$ cat config.mk
export PLATFORM = ihp-sg13g2
export DESIGN_NAME = ram_sp_be_clr
export DESIGN_NICKNAME = d
export VERILOG_FILES = /design/src/rtl/ram_sp_be_clr.sv
export SDC_FILE = /design/constraint.sdc
export NUM_CORES = 1
export LEC_CHECK = 0
export ABC_AREA = 1
export BUFFER_PORTS_ARGS = -buffer_cell sg13g2_buf_2
export CAP_MARGIN = 20
export CORE_MARGIN = 20
export CORE_UTILIZATION = 30
export CTS_CLUSTER_DIAMETER = 30
export DETAILED_ROUTE_END_ITERATION = 10
export PLACE_DENSITY_LB_ADDON = 0.12
export SLEW_MARGIN = 20
export SYNTH_ARGS = -nofsm -noshare
export SYNTH_HDL_FRONTEND = slang
export SYNTH_SLANG_ARGS = --single-unit
$ cat constraint.sdc
create_clock -name clk -period 1.22 [get_ports clk]
set_input_delay 0.061 -clock clk [delete_from_list [all_inputs] [get_ports clk]]
set_output_delay 0.061 -clock clk [all_outputs]
set_load 0.005 [all_outputs]
$ cat src/rtl/ram_sp_be_clr.sv
// ram_sp_be_clr: single-port synchronous RAM with per-byte write enables,
// a read-valid strobe, out-of-range handling and a one-word-per-cycle clear engine.
// Ports:
//   clk, reset_n    clock, synchronous active-low reset (array itself not reset)
//   cen, wen        access enable / write select
//   be[DW/8]        byte write enables
//   addr, din       word address, write data
//   clr_req         pulse to fill every word with CLR_VAL
//   dout, rvalid    registered read data, one-cycle valid strobe per read
//   busy            high while the clear engine owns the array

// One byte lane of storage; the top holds DW/8 of these side by side.
module ram_sp_be_lane #(
  parameter int AW    = 5,
  parameter int DEPTH = 32
) (
  input  logic          clk,
  input  logic          we,
  input  logic [AW-1:0] waddr,
  input  logic [7:0]    wdata,
  input  logic [AW-1:0] raddr,
  output logic [7:0]    rdata
);
  logic [7:0] mem [DEPTH];

  always_ff @(posedge clk)
    if (we) mem[waddr] <= wdata;

  assign rdata = mem[raddr];
endmodule

module ram_sp_be_clr #(
  parameter int            DW      = 32,
  parameter int            AW      = 5,
  parameter int            DEPTH   = 32,
  parameter logic [DW-1:0] CLR_VAL = '0
) (
  input  logic            clk,
  input  logic            reset_n,
  input  logic            cen,
  input  logic            wen,
  input  logic [DW/8-1:0] be,
  input  logic [AW-1:0]   addr,
  input  logic [DW-1:0]   din,
  input  logic            clr_req,
  output logic [DW-1:0]   dout,
  output logic            rvalid,
  output logic            busy
);
  localparam int NB = DW / 8;
  // One extra bit so DEPTH == 2**AW is representable without wrap.
  localparam int CW = AW + 1;

  typedef enum logic {IDLE, CLEAR} state_t;

  state_t               state_q, state_d;
  logic [CW-1:0]        cnt_q, cnt_d;
  logic                 in_range, acc, acc_wr, acc_rd;
  logic [AW-1:0]        waddr;
  logic [NB-1:0][7:0]   rd_word;

  assign busy     = (state_q == CLEAR);
  assign in_range = ({1'b0, addr} < CW'(DEPTH));
  // A clear request in the same cycle as an access wins; the access is dropped.
  assign acc      = !busy && cen && !clr_req;
  assign acc_wr   = acc && wen && in_range;
  assign acc_rd   = acc && !wen;
  assign waddr    = busy ? cnt_q[AW-1:0] : addr;

  generate
    for (genvar i = 0; i < NB; i++) begin : g_lane
      ram_sp_be_lane #(.AW(AW), .DEPTH(DEPTH)) u_lane (
        .clk   (clk),
        // Writes are suppressed while reset is held so a reset landing mid-clear
        // leaves the not-yet-cleared words untouched.
        .we    (reset_n && (busy || (acc_wr && be[i]))),
        .waddr (waddr),
        .wdata (busy ? CLR_VAL[8*i +: 8] : din[8*i +: 8]),
        .raddr (addr),
        .rdata (rd_word[i])
      );
    end
  endgenerate

  always_comb begin
    state_d = state_q;
    cnt_d   = cnt_q;
    case (state_q)
      IDLE:
        if (clr_req) begin
          state_d = CLEAR;
          cnt_d   = '0;
        end
      CLEAR: begin
        cnt_d = cnt_q + 1'b1;
        if (cnt_q == CW'(DEPTH - 1)) state_d = IDLE;
      end
      default: state_d = IDLE;
    endcase
  end

  always_ff @(posedge clk) begin
    if (!reset_n) begin
      state_q <= IDLE;
      cnt_q   <= '0;
      dout    <= '0;
      rvalid  <= 1'b0;
    end else begin
      state_q <= state_d;
      cnt_q   <= cnt_d;
      rvalid  <= acc_rd;
      if (acc_rd) dout <= in_range ? rd_word : '0;
    end
  end
endmodule
======== Word level (Yosys, flattened, before mapping) ========
Memory sizes are Yosys's and may differ from the RTL's. A register that Yosys moved wholly into a read port is not among the register bits.
Cells that the tools add are included.
storage, ports and cells
  memories ................................ 4
  word-level logic and storage cells ...... 52
  register bits after elaboration ......... 8
  RAM bits ................................ 1024
  output and inout bits ................... 34
operators by class
  muxes and demuxes ....................... 18
  add/sub/neg operators ................... 1
  bitwise operators ....................... 1
  reduce and logical (&&, ||, !) cells .... 23
  equality and inequality tests ........... 2
memory list
  name                  depth  width  read ports  clocked after Yosys merged registers in  write ports  line  RTL
  g_lane[0].u_lane.mem  32     8      1           1                                        1            24    logic [7:0] mem [DEPTH];
  g_lane[1].u_lane.mem  32     8      1           1                                        1            24
  g_lane[2].u_lane.mem  32     8      1           1                                        1            24
  g_lane[3].u_lane.mem  32     8      1           1                                        1            24
operators with widths
  operator                                                          number
  8-bit two-way mux                                                 4
  1-bit logical AND                                                 12
  6-bit case mux with 2 select lines                                1
  1-bit two-way mux                                                 10
  1-bit logical NOT                                                 7
  6-bit by 1-bit adder with 6-bit output (second input constant)    1
  6-bit by 5-bit == test with 1-bit output (second input constant)  1
  6-bit two-way mux                                                 1
  5-bit two-way mux                                                 1
  1-bit logical OR                                                  4
  2-bit inequality test (second input constant)                     1
  1-bit case mux with 2 select lines                                1
  1-bit NOT                                                         1

======== Logic depth before layout (Yosys ltp) ========
Gate-level depths: netlist (run 1).
  depth in word-level cells ............... 9
  gate-level depth with buffers ........... 14
  mapped depth without buffers ............ 11

======== Cells and area by module ========
From an unflattened synthesis (run 1), not the netlist that was laid out.
unflattened totals
  cell total of the unflattened synthesis .. 6500
  area, all modules ....................... 100096.8 sq um
by module, submodules not included
  module          instances  area an instance (sq um)  cells each
  ram_sp_be_lane  4          24109.7                   1563
  ram_sp_be_clr   1          3657.8                    248

======== Worst setup path before layout (run 1) ========
No wires, ideal clock.
  kind .................................... register -> register
  start point ............................. reg state_q, in the netlist busy
  end point ............................... mem g_lane[0].u_lane.mem[4][7]
  path slack .............................. -0.156 ns
  data required time ...................... 1.090 ns
  cell stages (with the launch flop) ...... 14
  path buffers ............................ 7
  arrival time ............................ 1.245 ns
  clock period less this slack ............ 1.376 ns
  cell sequence ........................... dfrbpq_1 buf_8 nor2_2 buf_8 and3_1 buf_4 nand2_1 a21oi_2 buf_8 buf_4 nand2_2 buf_8 buf_16 o21ai_1
between the ends
  cells in the longest elaborated chain, start to end .. 9
  elaborated cells on any way between the ends .. 11
  those cells by class .................... mux: 4; reduce/logical: 7
RTL lines
  element                                  line  RTL
  start, declared                          56    state_t state_q, state_d;
  start signal, assigned                   109   state_q <= state_d;
  1-bit logical NOT                        65    assign acc = !busy && cen && !clr_req;
  1-bit logical AND (2 in a row)           65
  1-bit logical AND                        66    assign acc_wr = acc && wen && in_range;
  1-bit logical AND                        76    .we (reset_n && (busy || (acc_wr && be[i]))),
  1-bit logical OR                         76
  1-bit logical AND                        76
  1-bit two-way mux                        27    if (we) mem[waddr] <= wdata;
  1-bit two-way mux (implied by the code)  27
  end, declared                            24
Several ways; a longest one is shown, not always the timed one.

======== Worst setup path after layout (run 1) ========
  start point ............................. reg state_q, in the netlist busy
  end point ............................... mem g_lane[0].u_lane.mem[5][5]
Same word-level chain as after synthesis.

==> results of run 1 <==
## placed cells by master, fill, tap and decap left out
master	count
a21oi_2	8
buf_2	296
dlygate4sd3_1	33
buf_1	465
nand3_1	661
nand2_2	222
nor2_1	119
a21oi_1	138
nor3_1	4
nand2b_1	277
inv_8	1
nand3b_1	76
inv_4	6
dfrbpq_2	1
tiehi	1064
o21ai_1	1096
inv_2	106
buf_8	547
and3_2	1
antennanp	3
dfrbpq_1	1063
buf_16	565
nor2b_1	41
inv_1	381
nand2_1	1786
nor2b_2	2
a221oi_1	1
buf_4	176
nor3_2	1
nor2_2	37
## registers in the layout, indices dropped and copies added, names as in the netlist
| name | count |
|---|---|
| g_lane.u_lane.mem | 1024 |
| busy | 1 |
| dout | 32 |
| cnt_q | 6 |
| rvalid | 1 |
## cell usage after synthesis
| master | instances | area share |
|---|---|---|
| inv_8 | 1 | 0.00018 |
| nor3_1 | 5 | 0.00044 |
| nor2b_1 | 43 | 0.0038 |
| inv_4 | 2 | 0.00021 |
| buf_1 | 169 | 0.012 |
| dfrbpq_1 | 1064 | 0.51 |
| a221oi_1 | 1 | 0.00014 |
| nand3_1 | 661 | 0.059 |
| inv_2 | 2 | 0.00014 |
| nand3b_1 | 76 | 0.0094 |
| tiehi | 1 | 0.000071 |
| a21oi_1 | 139 | 0.012 |
| buf_16 | 65 | 0.029 |
| nand2_2 | 130 | 0.014 |
| nor2_2 | 37 | 0.0039 |
| buf_4 | 125 | 0.018 |
| inv_1 | 237 | 0.013 |
| nand2b_1 | 277 | 0.025 |
| nor2_1 | 119 | 0.0085 |
| buf_8 | 168 | 0.039 |
| buf_2 | 129 | 0.011 |
| nand2_1 | 1878 | 0.13 |
| and3_1 | 1 | 0.00012 |
| a21oi_2 | 7 | 0.00099 |
| o21ai_1 | 1096 | 0.097 |
## cells by family (layout without fill, tap and decap cells)
| logic type | Yosys count | after routing | share of synthesized area |
|---|---|---|---|
| buffers and inverters | 898 | 2576 | 0.1220 |
| and+or+nand+nor | 3227 | 3227 | 0.2568 |
| AOI/OAI and AO/OA | 1243 | 1243 | 0.1108 |
| DFF | 1064 | 1064 | 0.5103 |
| other | 1 | 1067 | 0.00007105 |
## per-layer routing
layer / track usage / vias to the layer above
Metal5: 0 / -
Metal4: 0.0005904 / 6
Metal3: 0.1537 / 415
Metal2: 0.1952 / 21600
Metal1: - / 25960
## timing repair
item / 4_1_cts / 5_1_grt
endpoints found under the hold margin: 851 / 0
setup buffers: 52 / 87
cloned: 0 / 0
endpoints found under the setup margin: 1053 / 1058
gates resized for setup: 98 / 247
pin swaps: 73 / 157
hold buffers: 33 / 0
## final cells by class
| type | instances | share of cell area |
|---|---|---|
| diodes | 3 | 0.0001101 |
| clock buffers | 528 | 0.1580 |
| clock inverters | 252 | 0.01061 |
| inverters | 242 | 0.009110 |
| multi-input cells | 4470 | 0.2555 |
| flip-flops and latches | 1064 | 0.3513 |
| tie cells | 1064 | 0.05204 |
| repair buffers | 1554 | 0.1633 |
## power breakdown
group	internal [uW]	switching [uW]	total (uW)
Clock	62000	20300	82300
Sequential	52800	1350	54100
Combinational	4180	5000	9180
## path summary, 6_finish.rpt
kind / from / to / slack, ps
setup reg to reg: busy / g_lane[0].u_lane.mem[5][5] / -280
hold reg to reg: g_lane[1].u_lane.mem[28][4] / g_lane[1].u_lane.mem[28][4] / 280
hold / removal: clr_req / busy / 140
setup / recovery: busy / g_lane[0].u_lane.mem[5][5] / -280
## stage by stage
stage	worst slack (ps)	total power [uW]	hold WS (ps)	instances	util
floorplan	-103.4	59440	216.1	7496	-
global placement	-753.8	63170	274.0	8226	0.3509
detailed placement	-931.0	63250	277.3	8233	0.3511
CTS	-277.8	145900	32.35	9094	0.4310
global route	-405.9	149600	86.95	9174	0.4399
finish	-284.1	145600	143.6	9177	0.4399
## critical path, cell delays in order, from the launching register on
cell	delay, ps
dfrbpq_2	220
inv_8	40
buf_8	70
nor2_2	30
a21oi_2	140
buf_1	110
nand2_2	100
nor2_2	140
buf_8	120
buf_8	70
nand2_2	120
buf_8	120
o21ai_1	90
==> impl_metrics.csv, run 1 <==
group,metric,value,unit
run_status,outcome,"finished with violations",
run_status,violations,"fanout limit, setup timing",
drt,dr_wl_metal4,3252,microns
clocking,cts_tree,"done",
floorplan,pin_count,80,
logic_synthesis,synth.avg_cell_area,15.88,sq um
drt,drcViolationCount,0,
drt,drt-metal2-wl,135900,microns
drt,topRoutingLayerUsed,"Metal5",
critical_path,worstSetupEndpointType,"flip-flop",
cells_and_area,multi_input_area,37910,sq um
placed_design,place_area,118400,sq um
grt,track_usage,0.08655,
floorplan,dieArea,388800,sq um
floorplan,tap_cells,0,
power_and_ir_drop,power_density,981.5,nW/um^2
sta,fmax,0.6648,GHz
critical_path,rr_worst_depth,12,
sta,max-slew-margin-rel,0.8442,
power_and_ir_drop,leakage,13.08,uW
grt,antenna_found_initial,5,
grt,grt_start_max_net_pins,17,
sta,drv_fanout,1,
sta,min_period,1504,ps
sta,worst_pin_slew,390.5,ps
grt,grt.overflow.total,0,
clocking,cts_buffers,475,
drt,wl_per_cell,29.00,microns
logic_synthesis,seq_area_frac_synth,0.5103,
sta,skew,21.91,ps
placed_design,dp_hpwl,202700,microns
cells_and_area,regArea,52130,sq um
clocking,clockBufferDepth,4,
grt,grt_first_pass_wirelength,383400,microns
grt,grt_pass1_vias,49640,
clocking,cts_sinks,1064,
run,cap_violations,0,
drt,vias,47990,
placed_design,io_buffers,79,
drt,detail-route-antenna-nets,0,
drt,routed_wl,266100,microns
drt,via_per_inst,5.229,
critical_path,path_max_fanout,7,
floorplan,rows,153,
critical_path,cp.arrival,1830,ps
logic_synthesis,ys_ff_latch,1064,
cells_and_area,drive_gt1_frac,0.2146,
min_path,hp-class,"in -> reg",
drt,wl_metal3,126900,microns
sta,fin_tns_setup,-211590,ps
floorplan,die_h,623.5,microns
cells_and_area,filler_cell_count,20290,
drt,firstDrtPassIters,4,
sta,finalHoldViolations,0,
sta,rsz0062_at_grt,"true",
critical_path,startpoint_type,"flip-flop",
floorplan,core_area,337300,sq um
sta,slew_viol_final,0,
power_and_ir_drop,vdd_ir_drop_max,0.05762,V
sta,setup_ws,-284.1,ps
cells_and_area,nets,8917,
critical_path,path_class,"reg -> reg",
floorplan,floorplan.initialDensity,0.3029,
sta,setup_viol,1056,
cells_and_area,area_growth,45.26,%
clocking,clkTransAtPathRegs,20,ps
logic_synthesis,yosys_warnings,1,
clocking,clockRootBuffer,"buf_16",
drt,drtIter0Drc,1783,
clocking,cts.htree.levels,6,
logic_synthesis,syn_inst,6433,
cells_and_area,final_area,148400,sq um
sta,period_share,1.233,
logic_synthesis,synth.distinct_cells,25,
logic_synthesis,syn-cell-area,102200,sq um
placed_design,gp_congestion,0.4653,
critical_path,cp.required,1550,ps
min_path,hold_depth,6,
clocking,clk_latency,470,ps
floorplan,chipWidth,623.5,microns
Power figures use the tool's default switching activity.
==> inputs of run 2 (changes only) <==
- ABC_AREA: 1 -> 0
- CORE_MARGIN: 20 -> 24
==> run 2 against run 1 <==
Effect of this change:
- the run still ends with fanout limit, setup timing unresolved
- setup slack better by 0.62 ps
- sequential power fell by 1%
- register-to-register slack hardly changed
- final area decreased by 9.6%
- sequential share of layout area rose by 3.7 points
- global-route usage shrank 1.1 points
- core utilization down 0.87 points
- cell count decreased by 37%
- clock skew decreased by 11 ps
- wire length decreased by 18%
- via count is 34% lower
- non-clock buffer count down 591
- critical endpoint is now g_lane[1].u_lane.mem[23][1]
- largest cell class unchanged
==> impl_metrics.csv, run 2 <==
group,metric,value,unit
cells_and_area,mostFrequentLayoutCells,"1101 x mux2_1, 1064 x tiehi, 1063 x dfrbpq_1",
min_path,hp-class,"in -> reg",
floorplan,core_area,311000,sq um
cells_and_area,top_regs,"g_lane.u_lane.mem: 1024 flops, dout: 32 flops, cnt_q: 6 flops",
sta,slew_viol_final,0,
grt,grt_start_max_net_pins,17,
sta,fmax,0.6651,GHz
sta,setup_ws,-283.5,ps
grt,track_usage,0.07528,
floorplan,tap_cells,0,
grt,grt.overflow.total,0,
sta,hold_slack,103.5,ps
power_and_ir_drop,vdd_ir_drop_max,0.01632,V
grt,grt_first_pass_wirelength,307200,microns
critical_path,cp.arrival,1840,ps
floorplan,rows,147,
cells_and_area,largest_reg_flops,1024,
sta,period_share,1.232,
logic_synthesis,seq_area_frac_synth,0.5538,
sta,finalHoldViolations,0,
logic_synthesis,synth_common_cells,"1102 x mux2_1, 1064 x dfrbpq_1, 254 x mux4_1",
floorplan,die_h,608.1,microns
sta,skew,11.16,ps
logic_synthesis,syn_inst,3450,
floorplan,pin_count,80,
drt,detail-route-antenna-nets,0,
floorplan,dieArea,369800,sq um
logic_synthesis,ys_ff_latch,1064,
clocking,clk_latency,460,ps
cells_and_area,final_cells,5768,
clocking,clkTransAtPathRegs,20,ps
placed_design,post-place-cells,4961,
clocking,clockBufferDepth,4,
logic_synthesis,synth_top_cell_area_share,0.5538,
clocking,cts_sinks,1064,
critical_path,path_max_fanout,8,
sta,setup_viol,1058,
logic_synthesis,synth.avg_cell_area,27.28,sq um
logic_synthesis,ys.flop_type,"dfrbpq_1",
clocking,cts.htree.levels,6,
sta,worst_pin_slew,323.1,ps
placed_design,gp_congestion,0.4589,
clocking,clockRootBuffer,"buf_16",
run_status,outcome,"finished with violations",
sta,rsz0062_at_grt,"true",
cells_and_area,area_growth,42.50,%
drt,wl_per_cell,37.75,microns
logic_synthesis,yosys_warnings,1,
critical_path,startpoint_type,"flip-flop",
cells_and_area,nets,5545,
logic_synthesis,synthTopCellsByArea,"dfrbpq_1 55%, mux2_1 21%, mux4_1 10%",
sta,max-slew-margin-rel,0.8711,
cells_and_area,drive_gt1_frac,0.2540,
drt,via_per_inst,5.471,
power_and_ir_drop,power_density,1023,nW/um^2
clocking,cts_tree,"done",
critical_path,cp.required,1550,ps
logic_synthesis,synth_most_common_cell,"mux2_1",
power_and_ir_drop,leakage,12.39,uW
sta,min_period,1504,ps
drt,drcViolationCount,0,
cells_and_area,multi_input_area,35530,sq um
clocking,cts_buffers,453,
floorplan,chipWidth,608.1,microns
cells_and_area,filler_cell_count,17660,
logic_synthesis,syn-cell-area,94110,sq um
placed_design,io_buffers,79,
drt,drtIter0Drc,959,
run,cap_violations,0,
grt,antenna_found_initial,3,
grt,grt_pass1_vias,35570,
placed_design,dp_hpwl,158300,microns
run_status,violations,"fanout limit, setup timing",
cells_and_area,regArea,52130,sq um
floorplan,floorplan.initialDensity,0.3026,
critical_path,worstSetupEndpointType,"flip-flop",
cells_and_area,layout_commonest_cell,"mux2_1",
drt,vias,31560,
cells_and_area,largest-register,"g_lane.u_lane.mem",
logic_synthesis,synth.distinct_cells,35,
drt,firstDrtPassIters,4,
sta,drv_fanout,2,
drt,routed_wl,217700,microns
logic_synthesis,yosysTopAreaCell,"dfrbpq_1",
critical_path,path_class,"reg -> reg",
run 2: cell types whose count changed in the layout (fill, tap and decap cells not counted), moves of 147 or more:
cell / before / now
inv_1: 381 / 162
mux4_1: 0 / 254
buf_8: 547 / 340
nand2_1: 1786 / 44
buf_1: 465 / 228
nand3_1: 661 / 45
mux2_1: 0 / 1101
nand2b_1: 277 / 37
nand2_2: 222 / 75
o21ai_1: 1096 / 88
run 2: cell families (layout without fill, tap and decap cells):
kind of cell,Yosys count,count (layout),synth area share
mux,1356,1356,0.3153
simple gates,432,432,0.04317
compound gates,153,153,0.01681
other cells,1,1065,0.00007712
buf+inv,444,1698,0.07081
flops,1064,1064,0.5538
run 2: where the power goes:
part | internal, uW | switching (uW) | total [uW]
registers | 52100 | 1220 | 53300
logic | 4700 | 3000 | 7700
clock network | 57300 | 18800 | 76100
run 2: cell type report:
cell class,instances,area share
clock buffer,489,0.1615
tie,1064,0.05758
timing repair buffer,963,0.1159
sequential,1064,0.3887
inverter,12,0.0008117
clock inverter,234,0.01059
antenna,1,0.00004059
multi-input combinational,1941,0.2649
run 2: per-stage QoR:
stage | util | setup TNS [ps] | setup WS [ps] | total power (uW) | cell area (sq um)
global placement | 0.3487 | -286490 | -545.0 | 61080 | 108400
finish | 0.4312 | -193440 | -283.5 | 137100 | 134100
CTS | 0.4297 | -185250 | -266.7 | 137700 | 133600
detailed placement | 0.3487 | -285870 | -734.3 | 61090 | 108400
global route | 0.4312 | -270090 | -355.5 | 140600 | 134100
floorplan | - | -1339 | -52.32 | 58410 | 101900
run 2: critical path, cell delays in order (launching register included):
cell	delay [ps]
dfrbpq_2	240
buf_2	110
mux2_2	200
a21o_1	150
nand2b_2	180
buf_8	110
or2_1	130
buf_8	110
mux2_1	140
run 2: path summary, 6_finish.rpt:
path         startpoint                     endpoint  slack (ps)  cells past startpoint
max reg2reg        busy  g_lane[1].u_lane.mem[23][1]        -280                      8
max                busy  g_lane[1].u_lane.mem[23][1]        -280                      8
min              din[4]  g_lane[0].u_lane.mem[28][4]         100                      5
min reg2reg    cnt_q[5]                     cnt_q[5]         310                      2
run 2: metal layers:
metal | vias up | track usage | wire (microns)
Metal3 | 155 | 0.1303 | 102000
Metal1 | 17030 | - | -
Metal4 | 0 | 0.0007417 | 1388
Metal5 | - | 0 | 0
Metal2 | 14370 | 0.1736 | 114300
run 2: what timing repair did:
action	CTS	global route
endpoints found under the hold margin	725	0
pin swaps	75	37
setup buffers	56	12
endpoints found under the setup margin	1053	1064
hold buffers	33	0
resized for setup	153	66
